File: src/rtl/leg_pkg.sv
// Shared types for the LEG fetch stage: instruction width, queue entry layout
// and the fetch sequencer states.
package leg_pkg;

  localparam int INSN_W = 32;
  localparam int PC_W   = 32;

  typedef struct packed {
    logic [INSN_W-1:0] insn;
    logic [PC_W-1:0]   pc;
  } fetch_entry_t;

  typedef enum logic [1:0] {
    IDLE = 2'd0,
    RUN  = 2'd1,
    HALT = 2'd2
  } fetch_state_e;

endpackage

File: src/rtl/leg_fetch_queue.sv
// Circular instruction queue; the head is held in its own register so that it
// keeps its last value when the queue runs empty or is flushed.
module leg_fetch_queue import leg_pkg::*; #(
  parameter int DEPTH = 2,
  parameter int CNT_W = $clog2(DEPTH + 1)
) (
  input  logic               clk,
  input  logic               rst_n,
  input  logic               push,
  input  fetch_entry_t       push_entry,
  input  logic               pop,
  input  logic               flush,
  output logic [CNT_W-1:0]   count,
  output fetch_entry_t       head
);

  localparam int PTR_W = $clog2(DEPTH);

  fetch_entry_t            mem_q [DEPTH];
  fetch_entry_t            mem_d [DEPTH];
  logic [PTR_W-1:0]        rd_q, rd_d, wr_q, wr_d;
  logic [CNT_W-1:0]        count_q, count_d;
  fetch_entry_t            head_q, head_d;
  logic                    push_eff;

  always_comb begin
    push_eff = push && !flush;
    rd_d     = rd_q;
    wr_d     = wr_q;
    count_d  = count_q;
    mem_d    = mem_q;
    if (pop) begin
      rd_d    = rd_q + 1'b1;
      count_d = count_d - 1'b1;
    end
    if (flush) begin
      rd_d    = '0;
      wr_d    = '0;
      count_d = '0;
    end else if (push) begin
      mem_d[wr_q] = push_entry;
      wr_d        = wr_q + 1'b1;
      count_d     = count_d + 1'b1;
    end
    // A push landing in the new head slot bypasses the array.
    head_d = head_q;
    if (count_d != '0)
      head_d = (push_eff && (wr_q == rd_d)) ? push_entry : mem_q[rd_d];
  end

  always_ff @(posedge clk or negedge rst_n) begin
    if (!rst_n) begin
      mem_q   <= '{default: '0};
      rd_q    <= '0;
      wr_q    <= '0;
      count_q <= '0;
      head_q  <= '0;
    end else begin
      mem_q   <= mem_d;
      rd_q    <= rd_d;
      wr_q    <= wr_d;
      count_q <= count_d;
      head_q  <= head_d;
    end
  end

  assign count = count_q;
  assign head  = head_q;

endmodule

File: src/rtl/leg_fetch_unit.sv
// Fetch stage: owns the fetch PC, issues ROM word reads, tracks the single
// in-flight read and feeds returned words into the instruction queue.
//
//   state | meaning
//   IDLE  | just out of reset, nothing issued yet
//   RUN   | issuing reads while the queue has room
//   HALT  | no new reads; in-flight read and queue still drain
module leg_fetch_unit import leg_pkg::*; #(
  parameter int              PC_W     = leg_pkg::PC_W,
  parameter logic [PC_W-1:0] RESET_PC = '0,
  parameter int              ROM_AW   = 10,
  parameter int              QDEPTH   = 2
) (
  input  logic              CLOCK_50,
  input  logic              reset_n,
  output logic              rom_en,
  output logic [ROM_AW-1:0] rom_addr,
  input  logic [31:0]       rom_data,
  output logic [31:0]       insn,
  output logic [PC_W-1:0]   insn_pc,
  output logic              insn_valid,
  input  logic              insn_ready,
  input  logic              redirect,
  input  logic [PC_W-1:0]   redirect_pc,
  input  logic              halt
);

  localparam int CNT_W = $clog2(QDEPTH + 1);

  fetch_state_e     state_q, state_d;
  logic [PC_W-1:0]  fpc_q, fpc_d;
  logic [PC_W-1:0]  inflight_pc_q, inflight_pc_d;
  logic             inflight_q, inflight_d;
  logic             pop, push, room;
  logic [CNT_W-1:0] q_count;
  fetch_entry_t     q_head, push_entry;

  assign pop = insn_valid && insn_ready;

  always_comb begin
    // Room counts the in-flight word and frees the slot popped this cycle.
    room       = (int'(q_count) + int'(inflight_q) - int'(pop)) < QDEPTH;
    rom_en     = (state_q == RUN) && !redirect && room;
    push       = inflight_q && !redirect;
    push_entry = '{insn: rom_data, pc: inflight_pc_q};

    state_d = state_q;
    case (state_q)
      IDLE:    state_d = RUN;
      RUN:     if (halt) state_d = HALT;
      HALT:    if (!halt) state_d = RUN;
      default: state_d = IDLE;
    endcase

    fpc_d         = fpc_q;
    inflight_d    = rom_en;
    inflight_pc_d = inflight_pc_q;
    if (redirect) begin
      fpc_d = {redirect_pc[PC_W-1:2], 2'b00};
    end else if (rom_en) begin
      fpc_d         = fpc_q + PC_W'(4);
      inflight_pc_d = fpc_q;
    end
  end

  always_ff @(posedge CLOCK_50 or negedge reset_n) begin
    if (!reset_n) begin
      state_q       <= IDLE;
      fpc_q         <= RESET_PC;
      inflight_q    <= 1'b0;
      inflight_pc_q <= '0;
    end else begin
      state_q       <= state_d;
      fpc_q         <= fpc_d;
      inflight_q    <= inflight_d;
      inflight_pc_q <= inflight_pc_d;
    end
  end

  assign rom_addr = fpc_q[ROM_AW+1:2];

  leg_fetch_queue #(
    .DEPTH (QDEPTH),
    .CNT_W (CNT_W)
  ) u_queue (
    .clk        (CLOCK_50),
    .rst_n      (reset_n),
    .push       (push),
    .push_entry (push_entry),
    .pop        (pop),
    .flush      (redirect),
    .count      (q_count),
    .head       (q_head)
  );

  assign insn_valid = (q_count != '0);
  assign insn       = q_head.insn;
  assign insn_pc    = q_head.pc;

endmodule
File: config.mk
export PLATFORM = ihp-sg13g2
export DESIGN_NAME = leg_fetch_unit
export DESIGN_NICKNAME = d
export VERILOG_FILES = /design/src/rtl/leg_pkg.sv /design/src/rtl/leg_fetch_queue.sv /design/src/rtl/leg_fetch_unit.sv
export SDC_FILE = /design/constraint.sdc
export NUM_CORES = 1
export LEC_CHECK = 0
export ABC_AREA = 1
export BUFFER_PORTS_ARGS = -buffer_cell sg13g2_buf_2
export CORE_ASPECT_RATIO = 0.7
export CORE_MARGIN = 24
export CORE_UTILIZATION = 40
export CTS_CLUSTER_DIAMETER = 200
export CTS_CLUSTER_SIZE = 7
export DETAILED_ROUTE_END_ITERATION = 10
export GPL_TIMING_DRIVEN = 0
export PLACE_DENSITY = 0.61
export SLEW_MARGIN = 20
export SYNTH_ARGS = -nofsm -noshare
export SYNTH_HDL_FRONTEND = slang
export SYNTH_HIERARCHICAL = 1
export SYNTH_SLANG_ARGS = --single-unit
export TNS_END_PERCENT = 10
File: constraint.sdc
create_clock -name CLOCK_50 -period 1.95 [get_ports CLOCK_50]
set_input_delay 0 -clock CLOCK_50 [delete_from_list [all_inputs] [get_ports CLOCK_50]]
set_output_delay 0 -clock CLOCK_50 [all_outputs]
set_load 0.02 [all_outputs]
# Word level (Yosys, flattened, before mapping)

Cells that the tools add are included.

Multiplexer cells: 19
Bitwise logic cells: 3
Add/sub/neg operators: 7
Reduce and logical (&&, ||, !) cells: 16
Equal/unequal tests: 5
Magnitude comparators: 4

Operators by type and width:

| kind                                                                   | count |
|---|---|
| 64-bit two-way mux                                                     | 5 |
| 128-bit bitwise mux                                                    | 1 |
| 64-bit demux with 1-bit select                                         | 1 |
| 32-bit two-way mux                                                     | 2 |
| 32-bit by 3-bit adder with 32-bit output (second input constant)       | 1 |
| 2-bit two-way mux                                                      | 5 |
| 2-bit nonzero test                                                     | 4 |
| 1-bit logical AND                                                      | 7 |
| 2-bit one-hot mux with 3 select lines                                  | 1 |
| 2-bit AND reduction                                                    | 3 |
| 2-bit greater-or-equal comparator (second input constant)              | 2 |
| 4-bit by 3-bit < comparator with 1-bit output (second input constant)  | 1 |
| 1-bit two-way mux                                                      | 4 |
| 2-bit != test (second input constant)                                  | 2 |
| 1-bit inverter with 2-bit output                                       | 2 |
| 3-bit by 1-bit subtractor with 4-bit output                            | 1 |
| 2-bit by 1-bit adder with 3-bit output                                 | 1 |
| 1-bit adder (second input constant)                                    | 2 |
| 2-bit by 1-bit adder with 2-bit output (second input constant)         | 1 |
| 2-bit by 1-bit equality test with 1-bit output (second input constant) | 1 |
| 2-bit equality test (second input constant)                            | 1 |
| 2-bit zero test                                                        | 1 |
| 2-bit by 1-bit < comparator with 1-bit output (second input constant)  | 1 |
| 2-bit by 1-bit subtractor with 2-bit output (second input constant)    | 1 |
| 3 further kinds                                                        | 3 |

Bits of input ports: 69
Bits in registers: 263
Logic and storage cells: 67
Output and inout bits: 76

# Longest topological paths before layout

Depth in word-level cells: 9
Gate-level depth with buffers: 14

# Modules after synthesis

Netlist, hierarchy kept.

Modules (own cells, without submodules):

| module          | area each (µm²) | times used | sequential area each (µm²) | cells an instance |
|---|---|---|---|---|
| leg_fetch_queue | 19365.1         | 1          | 9601.8                     | 1296 |
| leg_fetch_unit  | 5516.6          | 1          | 3086.3                     | 340 |

# Worst setup path before layout

No wires, ideal clock.

Kind: register to register
Start point: register fpc_q[3]
End point: register fpc_q[26]
Period minus slack after synthesis: 1897 ps
Data arrival time: 1770 ps
Library setup time: 126 ps
Required time: 1824 ps
Slack: 53 ps
Stages on the path, launching flop included: 12
Path through: dfrbpq_1 > nand3_1 > nor3_2 > nand4_1 > nor3_2 > nand4_1 > nor3_2 > nand4_1 > nor3_2 > nand2_1 > nand3_1 > nand3_1

Longest elaborated chain between the ends: 3

RTL lines:

| what                                     | RTL line             | text |
|---|---|---|
| start: declaration                       | leg_fetch_unit.sv:31 | `logic [PC_W-1:0] fpc_q, fpc_d;` |
| start signal: assignment                 | leg_fetch_unit.sv:74 | `fpc_q <= fpc_d;` |
| 32-bit by 3-bit adder with 32-bit output | leg_fetch_unit.sv:61 | `fpc_d = fpc_q + PC_W'(4);` |
| 32-bit two-way mux                       | leg_fetch_unit.sv:60 | `end else if (rom_en) begin` |
| 32-bit two-way mux                       | leg_fetch_unit.sv:58 | `if (redirect) begin` |

Every way passes these cells. The select of a mux whose other input is x is not followed.
A chain may end at the register's enable or synchronous reset.

# Worst setup path after layout

Start point: register fpc_q[3]
End point: register fpc_q[9]

The elaborated chain is that of the path after synthesis.

==> flow_results.org <==
** Run status
- Outcome :: finished with violations
- The final reports fail on negative setup slack.

** Detailed routing
- In the routed design, unresolved DRC markers number 0.
- Using the TritonRoute via totals, the vias-per-cell ratio works out to 5.98.
- In this run the remaining antenna-violating nets after routing total 0.
- Post-Route WL :: 62.4 mm
- The routed layout has 12600 vias.
- For this run, the detailed router's first-pass iteration total came to 4.
- Routed WL per cell :: 29.7 µm
- Violation count after the first detailed-route iteration :: 685

** Clock tree
- Post-CTS clock slew at the launch and capture registers of the worst setup and hold paths :: 0.02 ns
- The clock net in this run drives a total of 259 sinks.
- The clock reaches the later pin of the worst-skew pair after 0.26 ns.
- Clock tree from TritonCTS :: built
- Longest Clk Path Bufs :: 3
- Clock tree synthesis selected as its root buffer the cell sg13g2_buf_16.
- In this run the number of H-tree levels came out at 3.
- Buffers inserted during clock tree synthesis total 46.

** Power and ir drop
- Dividing total power by cell area gives a power density of 811 mW/mm².
- Total power :: 25.3 mW
- Summed over all cells, the static leakage comes to 2070 nW.
- Switching portion of total power :: 30.6%
- Share of power burned in registers :: 44.4%
- Switching power of the nets :: 7.72 mW
- VDD IR-drop max :: 0.0153 V
- In this run, the combinational gates consume 34.2% of the power.
- In this run, the clock network consumes 21.4% of the power.
- Internal cell power :: 17.6 mW

** Layout
- Layout Nets :: 2172
- Diodes inserted :: 0
- Area delta synth->final :: 25.2%
- Ratio of cells with drive above 1 in the final layout :: 21.0%
- After routing the design area is 0.0312 mm².

** Yosys
- Top cell type's share of synthesized area :: 51.0%
- Cell types occupying the most area after synthesis :: sg13g2_dfrbpq_1 (51%), sg13g2_nand2_1 (9.1%), sg13g2_nand3_1 (8.1%)
- The average instance in the mapped netlist occupies 15.2 µm².
- Synthesis produced 1636 cells.
- The mapped netlist covers 0.0249 mm².
- Ranked by instance count, the synthesized netlist is headed by sg13g2_nand2_1 (313), sg13g2_dfrbpq_1 (259), sg13g2_inv_1 (234).
- Sequential elements use 51.0% of the synthesized area.
- sg13g2_dfrbpq_1 takes more of the synthesized area than any other cell.
- Number of distinct library cells after synthesis :: 29
- The Yosys step of the flow raised 4 warnings.
- Number of register bits inferred by synthesis :: 259
- In the post-synthesis netlist, the cell with the most instances is sg13g2_nand2_1.
- The most used flip-flop cell after synthesis is sg13g2_dfrbpq_1.

** Critical path
- Max FO, Critical Path :: 4
- Worst Setup SP :: fpc_q[3]$_DFFE_PN0P_
- Crit Path Category :: register to register
- Startpoint of the most critical register-to-register path :: fpc_q[3]$_DFFE_PN0P_
- At the worst endpoint, the arrival time is 2.11 ns.
- The number of cells on the worst reg-to-reg path is 23.
- STA classifies the critical path startpoint as a register.
- Crit. End Element :: register
- Critical path data required time :: 2.10 ns
- Terminus of the critical flop-to-flop path :: fpc_q[9]$_DFFE_PN0P_
- In this run the register-to-register setup slack is -0.01 ns.

** Floorplanning
- Tap cell count :: 0
- Die Area :: 0.0888 mm²
- Core box area :: 0.0608 mm²
- The initialized floorplan defines 54 standard-cell rows.
- Measured along the y axis, the die boundary spans 257 µm.
- In this run the horizontal extent of the chip is 346 µm.
- The initial utilization of the core area, before any placement, comes to 40.9%.
- Ports :: 145

** Timing
- Between clock sinks in the finished design, the worst skew comes to 0.00599 ns.
- Derived from the worst setup path, the maximum achievable clock frequency is 510 MHz.
- The total count of hold-check failures in the final report is 0.
- Setup violations remaining at the end of the flow were counted as 2.
- At the pin with the least slew margin, the transition time is 0.300 ns.
- The final-report max-slew violation count was 0.
- Post-route setup slack :: -0.0116 ns
- Final cycle utilization of the critical path :: 101%
- The worst pin sits at a relative slew slack of 88.1%.
- RSZ-0062 raised after global routing :: yes
- Final worst path period need :: 1.96 ns
- The max-fanout violation count is 0.

** Place
- Gp weighted congestion :: 0.514
- Number of port buffers :: 142
- OpenSTA, run right after detailed placement, puts the worst setup slack at -0.582 ns.
- DP HPWL :: 48.3 mm
- Post-Place Cell Area :: 0.0273 mm²

** Worst hold path
- In this run the most critical hold path is launched from redirect.
- Worst Hold Endpoint :: u_queue/mem_q[80]$_DFFE_PN0P_
- The path class of the tightest hold or removal check is input pin to register.
- Number of cells traversed by the worst hold path :: 5

** GRT
- Across every metal layer, demand over resource in global routing totals 9.12%.
- Total gr overflow :: 0
- Maximum number of pins on one net before global-route repair :: 9
- The first global-routing pass estimated 95.5 mm of wire.
- The number of global-route vias before repair is 13500.
- The number of antenna violations at the first check in global routing was 0.

** Run
- Max-cap check violation count :: 0
## per-layer routing
layer   share of wire (%)  track usage, %  vias to the layer above  wire length [µm]
Metal1                  -               -                     6430                 -
Metal4                2.2          0.0482                        4              1360
Metal2                 47            19.9                     5880             29300
Metal5              0.030               0                        -                19
Metal3                 51            16.8                      267             31800
## worst max-delay path by stage
stage | endpoint | slack, ns | depth (start not counted)
finish | fpc_q[9]$_DFFE_PN0P_ | -0.01 | 23
global route | fpc_q[27]$_DFFE_PN0P_ | -0.15 | 13
CTS | fpc_q[26]$_DFFE_PN0P_ | 0.005 | 12
detailed placement | u_queue/head[56]$_DFFE_PN0P_ | -0.58 | 17
global placement | u_queue/head[8]$_DFFE_PN0P_ | -1.60 | 1
floorplan | fpc_q[26]$_DFFE_PN0P_ | 0.05 | 11
## area by class of cell
class	count	area (µm²)
Buffer	128	1750
Tie cell	4	29.0
Timing Repair Buffer	416	3950
Inverter	235	1290
Sequential cell	259	12700
Multi-Input combinational cell	1013	9210
Clock buffer	49	2220
Fill cell	3520	29700
## cells by family (layout without fill, tap and decap cells)
group	after synthesis	in the layout	synth area share, %
AND/OR/NAND/NOR	786	786	27.7
buffers and inverters	363	828	12.2
flip-flops	259	259	51.0
AO/OA/AOI/OAI	208	208	7.85
XOR/XNOR	14	14	0.817
multiplexers	5	5	0.372
other	1	4	0.0292
## power groups by stage
stage                     combinational [mW]  clock [mW]  sequential [mW]
after floorplan                         5.49           0             11.2
after global placement                  7.82           0             11.3
after global routing                    9.57        5.62             11.4
after CTS                               8.56        5.42             11.2
after detailed placement                8.39           0             11.3
final                                   8.66        5.40             11.2
## per-stage QoR
| stage | util, % | TNS (ns) | instances | hold WS (ns) |
|---|---|---|---|---|
| 2_1_floorplan | - | 0 | 1639 | 0.0738 |
| 3_3_place_gp | 43.0 | -394.03 | 1781 | 0.148 |
| 3_5_place_dp | 44.9 | -38.40 | 1939 | 0.154 |
| 4_1_cts | 50.9 | 0 | 2093 | 0.173 |
| 5_1_grt | 51.2 | -0.968 | 2104 | 0.194 |
| 6_report | 51.2 | -0.0126 | 2104 | 0.223 |
## flip-flops by register name, indices dropped and copies added, names as in the netlist
signal         count
fpc_q             30
inflight_pc_q     30
inflight_q         1
state_q            2
u_queue/count      2
u_queue/head      64
u_queue/mem_q    128
u_queue/rd_q       1
u_queue/wr_q       1
## critical path: stages (launching register included)
cell and delay (ns):
sg13g2_dfrbpq_2 0.20, sg13g2_nand2_2 0.06, sg13g2_nor3_2 0.12, sg13g2_nand4_1 0.16
sg13g2_buf_1 0.11, sg13g2_buf_1 0.06, sg13g2_buf_1 0.06, sg13g2_buf_1 0.06
sg13g2_buf_1 0.06, sg13g2_buf_1 0.06, sg13g2_buf_1 0.06, sg13g2_buf_1 0.06
sg13g2_buf_1 0.06, sg13g2_buf_1 0.07, sg13g2_buf_2 0.08, sg13g2_buf_2 0.07
sg13g2_buf_2 0.07, sg13g2_buf_1 0.07, sg13g2_buf_1 0.06, sg13g2_buf_1 0.06
sg13g2_buf_2 0.07, sg13g2_nand2_1 0.03, sg13g2_nand3_1 0.07, sg13g2_nand2_1 0.04
## what timing repair did
item | in CTS | in global routing
hold buffers | 63 | 0
setup endpoints to repair | 76 | 81
pin swaps | 10 | 22
gates resized for setup | 24 | 32
setup buffers | 42 | 13
endpoints found under the hold margin | 120 | 0
## cell usage in the layout, fill, tap and decap left out, types with 4 or more instances in the layout
cell                    n
sg13g2_nand2_1        308
sg13g2_dfrbpq_1       253
sg13g2_buf_1          242
sg13g2_inv_1          232
sg13g2_nand3_1        222
sg13g2_buf_2          195
sg13g2_o21ai_1        149
sg13g2_nand2_2        131
sg13g2_nand4_1         75
sg13g2_dlygate4sd3_1   63
sg13g2_buf_16          57
sg13g2_nor2_1          32
sg13g2_buf_8           29
sg13g2_a21oi_1         27
sg13g2_a22oi_1         26
sg13g2_xnor2_1         12
sg13g2_nor3_2           8
sg13g2_buf_4            7
sg13g2_dfrbpq_2         6
sg13g2_nor2_2           4
sg13g2_mux2_1           4
sg13g2_a21o_1           4
sg13g2_tielo            4
(Power assumes the default switching activity.)
